### src/rtl/irq_pkg.sv
// Shared definitions for the external interrupt requester: line FSM encoding
// and default sizing constants.
package irq_pkg;

  typedef enum logic [1:0] {
    IDLE         = 2'd0,
    REQ          = 2'd1,
    WAIT_ACK_LOW = 2'd2
  } line_state_t;

  localparam int DEF_NUM_LINES      = 2;
  localparam int DEF_CNT_W          = 4;
  localparam int DEF_TIMEOUT_CYCLES = 1024;

endpackage

### src/rtl/ext_irq_requester_if.sv
// Peripheral-to-core interrupt bus: event/mask inputs, req/ack handshake and
// per-line status. The requester uses the master modport.
interface ext_irq_requester_if #(
  parameter int NUM_LINES = irq_pkg::DEF_NUM_LINES,
  parameter int CNT_W     = irq_pkg::DEF_CNT_W
);

  logic [NUM_LINES-1:0]       event_i;
  logic [NUM_LINES-1:0]       mask_i;
  logic [NUM_LINES-1:0]       irq_req_o;
  logic [NUM_LINES-1:0]       irq_ack_i;
  logic                       clear_status_i;
  logic [NUM_LINES*CNT_W-1:0] pending_o;
  logic [NUM_LINES-1:0]       overflow_o;
  logic [NUM_LINES-1:0]       timeout_o;

  modport master (
    input  event_i, mask_i, irq_ack_i, clear_status_i,
    output irq_req_o, pending_o, overflow_o, timeout_o
  );

  modport slave (
    output event_i, mask_i, irq_ack_i, clear_status_i,
    input  irq_req_o, pending_o, overflow_o, timeout_o
  );

endinterface

### src/rtl/irq_line.sv
// One interrupt line: pending-event counter, four-phase req/ack FSM,
// request timeout watchdog and sticky overflow/timeout flags.
module irq_line
  import irq_pkg::*;
#(
  parameter int CNT_W          = DEF_CNT_W,
  parameter int TIMEOUT_CYCLES = DEF_TIMEOUT_CYCLES
) (
  input  logic             clk,
  input  logic             reset,
  input  logic             evt,
  input  logic             mask,
  input  logic             ack,
  input  logic             clear_status,
  output logic             req,
  output logic [CNT_W-1:0] pending,
  output logic             overflow,
  output logic             timeout
);

  localparam logic [CNT_W-1:0] CNT_MAX   = '1;
  localparam int               TMO_W     = $clog2(TIMEOUT_CYCLES + 1);
  localparam logic [TMO_W-1:0] TMO_LIMIT = TMO_W'(TIMEOUT_CYCLES);

  line_state_t      state_reg, state_next;
  logic             ack_prev_reg;
  logic [CNT_W-1:0] count_reg, count_next;
  logic [TMO_W-1:0] tmo_reg, tmo_next;
  logic             req_reg, req_next;
  logic             overflow_reg, overflow_next;
  logic             timeout_reg, timeout_next;

  logic ack_accept;
  logic count_inc;
  logic overflow_set;
  logic timeout_set;

  always_comb begin
    state_next = state_reg;
    ack_accept = 1'b0;
    case (state_reg)
      IDLE: begin
        if (count_reg != '0 && !mask) state_next = REQ;
      end
      REQ: begin
        // Only a fresh rising edge retires the request; a level held over
        // from an earlier handshake must fall first.
        if (ack && !ack_prev_reg) begin
          ack_accept = 1'b1;
          state_next = WAIT_ACK_LOW;
        end
      end
      WAIT_ACK_LOW: begin
        if (!ack) state_next = (count_reg != '0 && !mask) ? REQ : IDLE;
      end
      default: state_next = IDLE;
    endcase
  end

  always_comb begin
    count_inc    = evt && (count_reg != CNT_MAX || ack_accept);
    overflow_set = evt && count_reg == CNT_MAX && !ack_accept;
    count_next   = count_reg;
    if (count_inc && !ack_accept)
      count_next = count_reg + 1'b1;
    else if (!count_inc && ack_accept && count_reg != '0)
      count_next = count_reg - 1'b1;

    tmo_next = '0;
    if (state_reg == REQ && state_next == REQ)
      tmo_next = (tmo_reg == TMO_LIMIT) ? tmo_reg : tmo_reg + 1'b1;
    timeout_set = (state_reg == REQ) && (tmo_reg == TMO_LIMIT);

    req_next      = (state_next == REQ);
    overflow_next = overflow_set ? 1'b1 : (clear_status ? 1'b0 : overflow_reg);
    timeout_next  = timeout_set  ? 1'b1 : (clear_status ? 1'b0 : timeout_reg);
  end

  always_ff @(posedge clk or posedge reset) begin
    if (reset) begin
      state_reg    <= IDLE;
      ack_prev_reg <= 1'b0;
      count_reg    <= '0;
      tmo_reg      <= '0;
      req_reg      <= 1'b0;
      overflow_reg <= 1'b0;
      timeout_reg  <= 1'b0;
    end else begin
      state_reg    <= state_next;
      ack_prev_reg <= ack;
      count_reg    <= count_next;
      tmo_reg      <= tmo_next;
      req_reg      <= req_next;
      overflow_reg <= overflow_next;
      timeout_reg  <= timeout_next;
    end
  end

  assign req      = req_reg;
  assign pending  = count_reg;
  assign overflow = overflow_reg;
  assign timeout  = timeout_reg;

endmodule

### src/rtl/ext_irq_requester.sv
// External interrupt requester top: one independent irq_line per core
// interrupt input; this level only slices buses and fans out the clear.
module ext_irq_requester
  import irq_pkg::*;
#(
  parameter int NUM_LINES      = DEF_NUM_LINES,
  parameter int CNT_W          = DEF_CNT_W,
  parameter int TIMEOUT_CYCLES = DEF_TIMEOUT_CYCLES
) (
  input  logic                clk,
  input  logic                reset,
  ext_irq_requester_if.master bus
);

  logic [NUM_LINES-1:0]       req_w;
  logic [NUM_LINES*CNT_W-1:0] pending_w;
  logic [NUM_LINES-1:0]       overflow_w;
  logic [NUM_LINES-1:0]       timeout_w;

  for (genvar gi = 0; gi < NUM_LINES; gi++) begin : g_line
    irq_line #(
      .CNT_W          (CNT_W),
      .TIMEOUT_CYCLES (TIMEOUT_CYCLES)
    ) u_line (
      .clk          (clk),
      .reset        (reset),
      .evt          (bus.event_i[gi]),
      .mask         (bus.mask_i[gi]),
      .ack          (bus.irq_ack_i[gi]),
      .clear_status (bus.clear_status_i),
      .req          (req_w[gi]),
      .pending      (pending_w[gi*CNT_W +: CNT_W]),
      .overflow     (overflow_w[gi]),
      .timeout      (timeout_w[gi])
    );
  end

  assign bus.irq_req_o  = req_w;
  assign bus.pending_o  = pending_w;
  assign bus.overflow_o = overflow_w;
  assign bus.timeout_o  = timeout_w;

endmodule

### src/flat_wrapper.sv
// flat-port wrapper written by rule: the top's interface ports become plain ports
module ext_irq_requester_flat import irq_pkg::*;
#(
  parameter int NUM_LINES      = DEF_NUM_LINES,
  parameter int CNT_W          = DEF_CNT_W,
  parameter int TIMEOUT_CYCLES = DEF_TIMEOUT_CYCLES
)
  (clk, reset, bus_event_i, bus_mask_i, bus_irq_ack_i, bus_clear_status_i, bus_irq_req_o, bus_pending_o, bus_overflow_o, bus_timeout_o);
  ext_irq_requester_if #(.NUM_LINES(NUM_LINES), .CNT_W(CNT_W)) bus_i ();
  input  logic clk;
  input  logic reset;
  input wire logic [$bits(bus_i.event_i)-1:0] bus_event_i;
  input wire logic [$bits(bus_i.mask_i)-1:0] bus_mask_i;
  input wire logic [$bits(bus_i.irq_ack_i)-1:0] bus_irq_ack_i;
  input wire logic [$bits(bus_i.clear_status_i)-1:0] bus_clear_status_i;
  output wire logic [$bits(bus_i.irq_req_o)-1:0] bus_irq_req_o;
  output wire logic [$bits(bus_i.pending_o)-1:0] bus_pending_o;
  output wire logic [$bits(bus_i.overflow_o)-1:0] bus_overflow_o;
  output wire logic [$bits(bus_i.timeout_o)-1:0] bus_timeout_o;
  assign bus_i.event_i = bus_event_i;
  assign bus_i.mask_i = bus_mask_i;
  assign bus_i.irq_ack_i = bus_irq_ack_i;
  assign bus_i.clear_status_i = bus_clear_status_i;
  assign bus_irq_req_o = bus_i.irq_req_o;
  assign bus_pending_o = bus_i.pending_o;
  assign bus_overflow_o = bus_i.overflow_o;
  assign bus_timeout_o = bus_i.timeout_o;
  ext_irq_requester #(.NUM_LINES(NUM_LINES), .CNT_W(CNT_W), .TIMEOUT_CYCLES(TIMEOUT_CYCLES)) u_core (.clk(clk), .reset(reset), .bus(bus_i));
endmodule
### config.mk
export PLATFORM = ihp-sg13g2
export DESIGN_NAME = ext_irq_requester_flat
export DESIGN_NICKNAME = d
export VERILOG_FILES = /design/src/rtl/irq_pkg.sv /design/src/rtl/ext_irq_requester_if.sv /design/src/rtl/irq_line.sv /design/src/rtl/ext_irq_requester.sv /design/src/flat_wrapper.sv
export SDC_FILE = /design/constraint.sdc
export NUM_CORES = 1
export LEC_CHECK = 0
export BUFFER_PORTS_ARGS = -buffer_cell sg13g2_buf_2
export CAP_MARGIN = 20
export CORE_MARGIN = 25
export CORE_UTILIZATION = 40
export CTS_CLUSTER_SIZE = 6
export DETAILED_ROUTE_END_ITERATION = 10
export HOLD_SLACK_MARGIN = 0.05
export MAX_ROUTING_LAYER = Metal4
export PLACE_DENSITY_LB_ADDON = 0.1
export RECOVER_POWER = 100
export SLEW_MARGIN = 20
export SYNTH_ARGS = -nofsm -noshare
export SYNTH_HDL_FRONTEND = slang
export SYNTH_SLANG_ARGS = --single-unit
### constraint.sdc
create_clock -name clk -period 2.1 [get_ports clk]
set_input_delay 0.21 -clock clk [delete_from_list [all_inputs] [get_ports clk]]
set_output_delay 0.21 -clock clk [all_outputs]
set_load 0.01 [all_outputs]
==> results of run 1 <==
[area by class of cell]
class	instances	area, µm²	area share
timing repair buffer	35	265	0.0637
sequential	40	1960	0.471
multi-input combinational	170	1730	0.416
clock buffer	9	131	0.0314
inverter	13	70.8	0.0170
[metrics by stage]
stage	util	instance area, µm²	hold WS, ns
6_report	0.449	4160	0.122
5_1_grt	0.449	4160	0.0977
4_1_cts	0.454	4200	0.0862
3_5_place_dp	0.440	4070	0.288
3_3_place_gp	0.440	4070	0.285
2_1_floorplan	-	3900	0.242
[synth_stat cells, types with 3 or more instances]
library cell      n
sg13g2_a21o_1     6
sg13g2_a21oi_1    6
sg13g2_a221oi_1   3
sg13g2_a22oi_1    3
sg13g2_and2_1     5
sg13g2_and4_1     5
sg13g2_buf_1      7
sg13g2_dfrbpq_1  40
sg13g2_inv_1     13
sg13g2_nand2_1   15
sg13g2_nand2b_1  12
sg13g2_nand3_1   10
sg13g2_nand3b_1   3
sg13g2_nand4_1    7
sg13g2_nor2_1    26
sg13g2_nor2b_2    4
sg13g2_nor3_1     8
sg13g2_nor4_1     6
sg13g2_o21ai_1   18
sg13g2_or2_1      3
sg13g2_xnor2_1   11
sg13g2_xor2_1     9
[placed cells by master (no fill, tap or decap), types with 7 or more instances in the layout]
cell type         n
sg13g2_xnor2_1   11
sg13g2_nor2_1    26
sg13g2_inv_1     13
sg13g2_nand3_1   10
sg13g2_buf_1     29
sg13g2_dfrbpq_1  40
sg13g2_o21ai_1   18
sg13g2_nand2b_1  13
sg13g2_nor3_1     8
sg13g2_nand2_1   15
sg13g2_xor2_1     9
sg13g2_nand4_1    7
sg13g2_buf_4      9
[power groups by stage]
stage / registers [mW] / logic [mW] / clock network (mW)
floorplan: 1.31 / 0.349 / 0
global placement: 1.32 / 0.513 / 0
detailed placement: 1.32 / 0.509 / 0
CTS: 1.31 / 0.514 / 0.339
global route: 1.32 / 0.551 / 0.367
finish: 1.30 / 0.480 / 0.325
[worst max path at each step]
stage                                                         from                                              end  slack (ns)  depth (start not counted)
detailed placement  u_core.g_line[1].u_line.tmo_reg[0]$_DFFE_PP0P_  u_core.g_line[1].u_line.tmo_reg[10]$_DFFE_PP0P_        0.98                          4
global placement    u_core.g_line[1].u_line.state_reg[0]$_DFF_PP0_  u_core.g_line[1].u_line.tmo_reg[10]$_DFFE_PP0P_        1.00                          5
global route        u_core.g_line[1].u_line.state_reg[0]$_DFF_PP0_   u_core.g_line[1].u_line.tmo_reg[8]$_DFFE_PP0P_        0.80                          5
finish              u_core.g_line[0].u_line.state_reg[0]$_DFF_PP0_   u_core.g_line[0].u_line.tmo_reg[0]$_DFFE_PP0P_        0.96                          4
floorplan                                                    reset   u_core.g_line[0].u_line.ack_prev_reg$_DFF_PP0_        0.99                          1
CTS                 u_core.g_line[1].u_line.state_reg[0]$_DFF_PP0_   u_core.g_line[1].u_line.tmo_reg[6]$_DFFE_PP0P_        0.96                          5
[kinds of logic (layout without fill, tap and decap cells)]
family | count (synthesis) | count (layout) | synth area share
AO/OA/AOI/OAI | 36 | 36 | 0.0950
multiplexers | 2 | 2 | 0.00932
flip-flops | 40 | 40 | 0.503
buffers and inverters | 25 | 57 | 0.0494
AND/OR/NAND/NOR | 112 | 112 | 0.269
XOR/XNOR | 20 | 20 | 0.0745
[routing by layer]
metal | routed length (µm) | global-route usage
Metal2 | 3340 | 0.107
Metal3 | 2980 | 0.0708
Metal4 | 59 | 0
Metal5 | 0 | -
==> results by group, run 1 <==
Yosys
  • Netlist cell types: 31
  • Cells after Synth: 235
  • Post-synth design cell area: 0.00390 mm²
  • Ranking of synthesized cells by area: sg13g2_dfrbpq_1 (50%), sg13g2_nor2_1 (4.8%), sg13g2_o21ai_1 (4.2%), sg13g2_xnor2_1 (4.1%), sg13g2_xor2_1 (3.4%)
  • Fraction of post-synthesis cell area in the top cell type by area: 0.503
  • Register area share after synthesis: 0.503
  • Synth warnings: 1
  • Count of state elements after synthesis: 40
  • Top flip-flop cell by instance count after synthesis: sg13g2_dfrbpq_1
  • Leading area contributor after synthesis: sg13g2_dfrbpq_1
  • Mapped Nets: 244
  • Synthesized area per cell: 16.6 µm²

Power
  • Power per unit of standard cell area: 507 mW/mm²
  • Design internal power: 1.56 mW
  • Combinational group share of total power: 0.228
  • Worst supply voltage drop on vdd: 3.85 mV
  • Leakage power: around 330 nW
  • Switching share of power: 0.260
  • Net switching power: 549 µW
  • Sequential power share: 0.619
  • Total power consumption of the routed design: 2.11 mW
  • Part of the total power dissipated in the clock network: 0.154

Worst setup path
  • Setup slack, reg-to-reg: 0.96 ns
  • Crit-path leading delay family: simple AND/OR/NAND/NOR gates
  • Maximum net fanout on the critical path: 7
  • Slowest cell on crit path: sg13g2_nor2b_1
  • Critical path buffers and inverters: 1
  • Chain of cells forming the critical path: nor2b_1 -> nand2_1 -> buf_1 -> nor3_1
  • Crit path launch type: flop
  • Required time worst endpoint: 2.20 ns
  • Worst Setup End Kind: flop
  • Crit Reg-Reg Startpoint: u_core.g_line[0].u_line.state_reg[0]$_DFF_PP0_
  • Crit Path Class: flop to flop
  • R2r worst-path depth: 4
  • Reg-to-Reg End: u_core.g_line[0].u_line.tmo_reg[0]$_DFFE_PP0P_
  • Arrival time at the worst endpoint: 1.24 ns
  • Slowest stage delay, CP: 0.27 ns

Timing
  • Clk_skew: 0.00495 ns
  • Count of final setup violators: 0
  • Final period demand of the worst path: 1.14 ns
  • Final sum of negative setup slack: 0 ns
  • Setup repair after global routing missed its margin: no
  • Final period util: 0.545
  • Pins over their fanout limit: 0
  • Final count of pins violating max slew: 0
  • Final hold vios: 0
  • Worst setup margin: 0.955 ns
  • Worst slew pin tran: 0.342 ns
  • Maximum clock rate: between 0.8 and 0.9 GHz
  • Max_slew headroom: 0.864

Min path
  • Hold EP: u_core.g_line[0].u_line.ack_prev_reg$_DFF_PP0_
  • Worst Min Path Start: bus_irq_ack_i[0]
  • Number of cells traversed by the worst hold path: 1
  • Hold Crit Class: input port to flop

Detailed routing
  • Detailed Route WL: about 6400 µm
  • Length of the first detailed-routing pass in iterations: 4
  • Post-DR wirelength/cell: between 20 and 25 µm
  • DRC Markers: 0
  • Per-cell via count in the routed design: 6.34
  • Total number of vias: 1692
  • Number of violations reported at the end of detailed-routing iteration 0: 117
  • Routed Antenna Nets: 0

CTS
  • Post-CTS Hold Buffers: 0
  • Total clock buffers created by CTS: 9
  • Skew-Pair Late Insertion Delay: 0.23 ns
  • Number of buffers between clock root and the deepest sink: 2
  • Clock-pin transition on the worst setup and hold timing paths: roughly 0.040 ns
  • H-tree depth: 3
  • Resized cells post-CTS: 0
  • Clock root buffer: sg13g2_buf_4
  • CTS tree: built
  • Setup Buffers After CTS: 0
  • Number of clock sinks seen by CTS: 40

Place
  • Pre-CTS setup slack: just under 1 ns
  • I/O Buffers: 22
  • Weighted congestion at the end of routability-driven global placement: about 0.57
  • HPWL after detailed placement: 4770 µm
  • Dpl cells: 258

Floorplanning
  • Count of boundary I/O pins: 23
  • Die W: about 150 µm
  • Cell row count: 25
  • Initial core utilization: 0.421
  • DIE AREA: roughly 0.022 mm²
  • Placeable Area: 0.00925 mm²
  • Tap cell count: 0
  • Chip Height: 149 µm

Global routing
  • Initial antenna violation count: 0
  • Via count of the first global-routing pass: 1795
  • Overflow left after global routing: 0
  • Overall routing resource usage: 0.0604
  • First-pass GRT wire length: 10700 µm
  • Largest net degree at the start of global routing: 9

Job
  • Number of max-cap violations: 0

Final layout
  • Nets: approximately 280
  • Area growth from synthesis to layout: 6.71%
  • Number of inserted diodes: 0
  • Filler instances: between 500 and 600
  • Final Instance Count excl. Fillers: 267
  • Max reg flops: 22
  • Share of layout cells above drive strength 1: 0.0674

Run status
  • Result of the run: complete, no violations
No activity file was read; power rests on OpenSTA's default activity.
==> run 2: changes to the inputs <==
clock period = 1.11 ns   (was 2.1 ns; I/O delays follow)
==> results by group, run 2 (same netlist as run 1, synthesis figures left out) <==
Run status
  • Result of the run: complete, no violations

Global routing
  • Overall routing resource usage: 0.0586 (-0.00178)
  • First-pass GRT wire length: 10500 µm (-2.1%)
  • Initial antenna violation count: 0 (unchanged)
  • Via count of the first global-routing pass: 1777 (-1.0%)
  • Overflow left after global routing: 0 (unchanged)
  • Largest net degree at the start of global routing: 9 (unchanged)

Place
  • I/O Buffers: 22 (unchanged)
  • Cell area after placement: 0.00410 mm² (+0.85%)
  • Weighted congestion at the end of routability-driven global placement: 0.570 (+0.23%)
  • HPWL after detailed placement: 4710 µm (-1.4%)
  • Pre-CTS setup slack: 0.102 ns (-0.876 ns)

Worst setup path
  • Slowest stage delay, CP: 0.34 ns (+0.07 ns)
  • Required time worst endpoint: 1.20 ns (-1.00 ns)
  • Slowest cell on crit path: sg13g2_dlygate4sd3_1
  • Maximum net fanout on the critical path: 5 (-2)
  • Worst Setup End Kind: flop
  • Arrival time at the worst endpoint: 1.12 ns (-0.12 ns)
  • Setup slack, reg-to-reg: 0.11 ns (-0.85 ns)
  • Reg-to-Reg End: u_core.g_line[1].u_line.pending[2]$_DFFE_PP0P_
  • R2r worst-path depth: 4 (unchanged)
  • Crit Reg-Reg Startpoint: u_core.g_line[1].u_line.state_reg[1]$_DFF_PP0_
  • Cell occurring most often along the worst timing path: sg13g2_o21ai_1
  • Crit Path Class: input port to flop
  • Crit path launch type: input port
  • Chain of cells forming the critical path: dlygate4sd3_1 -> buf_2 -> nand2b_2 -> o21ai_1 -> o21ai_1 -> a221oi_1

CTS
  • Total clock buffers created by CTS: 9 (unchanged)
  • Resized cells post-CTS: 0 (unchanged)
  • Clock-pin transition on the worst setup and hold timing paths: 0.04 ns (about the same)
  • CTS tree: built
  • Clock root buffer: sg13g2_buf_4
  • Skew-Pair Late Insertion Delay: 0.23 ns (about the same)
  • Number of clock sinks seen by CTS: 40 (unchanged)
  • H-tree depth: 3 (unchanged)
  • Number of buffers between clock root and the deepest sink: 2 (unchanged)

Timing
  • Setup repair after global routing missed its margin: no
  • Count of final setup violators: 0 (unchanged)
  • Maximum clock rate: 0.973 GHz
  • Pins over their fanout limit: 0 (unchanged)
  • Worst setup margin: 0.0821 ns (-0.873 ns)
  • Max_slew headroom: 0.893 (+0.0290)
  • Worst slew pin tran: 0.269 ns (-0.0728 ns)
  • Final period demand of the worst path: 1.03 ns
  • Final hold vios: 0 (unchanged)
  • Final count of pins violating max slew: 0 (unchanged)
  • Clk_skew: 0.00527 ns (+0.000315 ns)
  • Final period util: 0.926
  • Final sum of negative setup slack: 0 ns (unchanged)

Detailed routing
  • Amount of wire on Metal4 after detailed routing: 33 µm (-44%)
  • Per-cell via count in the routed design: 5.99 (-5.5%)
  • Wire length the detailed router placed on Metal2: 3350 µm (+0.51%)
  • Detailed Route WL: 6240 µm (-2.1%)
  • Length of the first detailed-routing pass in iterations: 4 (unchanged)
  • Detail Route Metal3 WL: 2850 µm (-4.3%)
  • DRC Markers: 0 (unchanged)
  • Total number of vias: 1641 (-3.0%)
  • Number of violations reported at the end of detailed-routing iteration 0: 110 (-6.0%)
  • Routed Antenna Nets: 0 (unchanged)
  • Post-DR wirelength/cell: 22.8 µm (-4.6%)

Min path
  • Hold Crit Class: input port to flop
  • Hold EP: u_core.g_line[0].u_line.overflow$_DFFE_PP0P_
  • Worst Min Path Start: bus_clear_status_i
  • Number of cells traversed by the worst hold path: 3 (+2)

Final layout
  • Util after Layout: 0.459 (+0.00961)
  • Leading cell type in the layout, fill and taps excluded: sg13g2_dfrbpq_1
  • Area growth from synthesis to layout: 8.99%
  • Number of inserted diodes: 0 (unchanged)
  • Share of layout cells above drive strength 1: 0.0876 (+0.0202)
  • Nets: 285 (+2.5%)
  • Design area: 0.00425 mm² (+2.1%)
  • Max reg flops: 22 (unchanged)
  • Most frequent cells in the layout: sg13g2_dfrbpq_1 (40), sg13g2_buf_1 (30), sg13g2_nor2_1 (26)

Floorplanning
  • Die W: 149 µm (unchanged)
  • Chip Height: 149 µm (unchanged)
  • DIE AREA: 0.0221 mm² (unchanged)
  • Count of boundary I/O pins: 23 (unchanged)
  • Initial core utilization: 0.421 (unchanged)
  • Placeable Area: 0.00925 mm² (unchanged)
  • Tap cell count: 0 (unchanged)
  • Cell row count: 25 (unchanged)

Power
  • Total power consumption of the routed design: 4.01 mW (+90%)
  • Power per unit of standard cell area: 944 mW/mm² (+86%)
  • Worst supply voltage drop on vdd: 15.5 mV (+300%)
  • Leakage power: 328 nW (about the same)

Job
  • Number of max-cap violations: 0 (unchanged)
[run 2: cell types whose count changed in the layout (fill, tap and decap cells not counted)]
cell / previous run / this run
sg13g2_dlygate4sd3_1: 0 / 2
sg13g2_buf_2: 6 / 9
sg13g2_nor2b_2: 2 / 4
sg13g2_buf_4: 9 / 10
sg13g2_buf_1: 29 / 30
sg13g2_nor2b_1: 4 / 2
[run 2: cell type report]
cell class / instances / area (µm²)
Timing Repair Buffer: 42 / 347
Fill cell: 567 / 5010
Sequential cell: 40 / 1960
Multi-Input combinational cell: 170 / 1740
Inverter: 13 / 70.8
Clock buffer: 9 / 131
[run 2: power breakdown]
part,internal [mW],switching [mW]
clock network,0.297,0.310
registers,2.28,0.177
logic,0.408,0.538
[run 2: what timing repair did]
item / CTS / global route
endpoints found under the hold margin: 2 / 0
setup buffers: 0 / 1
hold buffers: 2 / 0
endpoints found under the setup margin: 0 / 2
[run 2: how the worst max path moves through the flow]
| stage | start | slack [ns] | to |
|---|---|---|---|
| floorplan | reset | 0.09 | u_core.g_line[0].u_line.ack_prev_reg$_DFF_PP0_ |
| global placement | u_core.g_line[1].u_line.tmo_reg[1]$_DFFE_PP0P_ | 0.11 | u_core.g_line[1].u_line.tmo_reg[10]$_DFFE_PP0P_ |
| detailed placement | u_core.g_line[1].u_line.tmo_reg[1]$_DFFE_PP0P_ | 0.10 | u_core.g_line[1].u_line.tmo_reg[10]$_DFFE_PP0P_ |
| CTS | u_core.g_line[1].u_line.tmo_reg[1]$_DFFE_PP0P_ | 0.08 | u_core.g_line[1].u_line.tmo_reg[10]$_DFFE_PP0P_ |
| global route | u_core.g_line[0].u_line.state_reg[0]$_DFF_PP0_ | 0.03 | u_core.g_line[0].u_line.pending[0]$_DFFE_PP0P_ |
| finish | bus_irq_ack_i[1] | 0.08 | u_core.g_line[1].u_line.pending[2]$_DFFE_PP0P_ |
[run 2: worst max-delay path: cells and delay by family]
family | cells | cell delay [ns]
simple gates | 1 | 0.07
buf+inv | 2 | 0.44
compound gates | 3 | 0.50
[run 2: metrics by stage]
stage | instances | hold WS (ns)
finish | 274 | 0.112
floorplan | 235 | 0.143
global route | 274 | 0.105
global placement | 262 | 0.232
detailed placement | 262 | 0.231
CTS | 273 | 0.108
[run 2: per-layer routing]
metal   global-route usage  part of all wire  up-vias
Metal1                   -                 -      913
Metal5                   -                 0        -
Metal2               0.105              0.54      716
Metal3              0.0679              0.46       12
Metal4                   0            0.0053        0
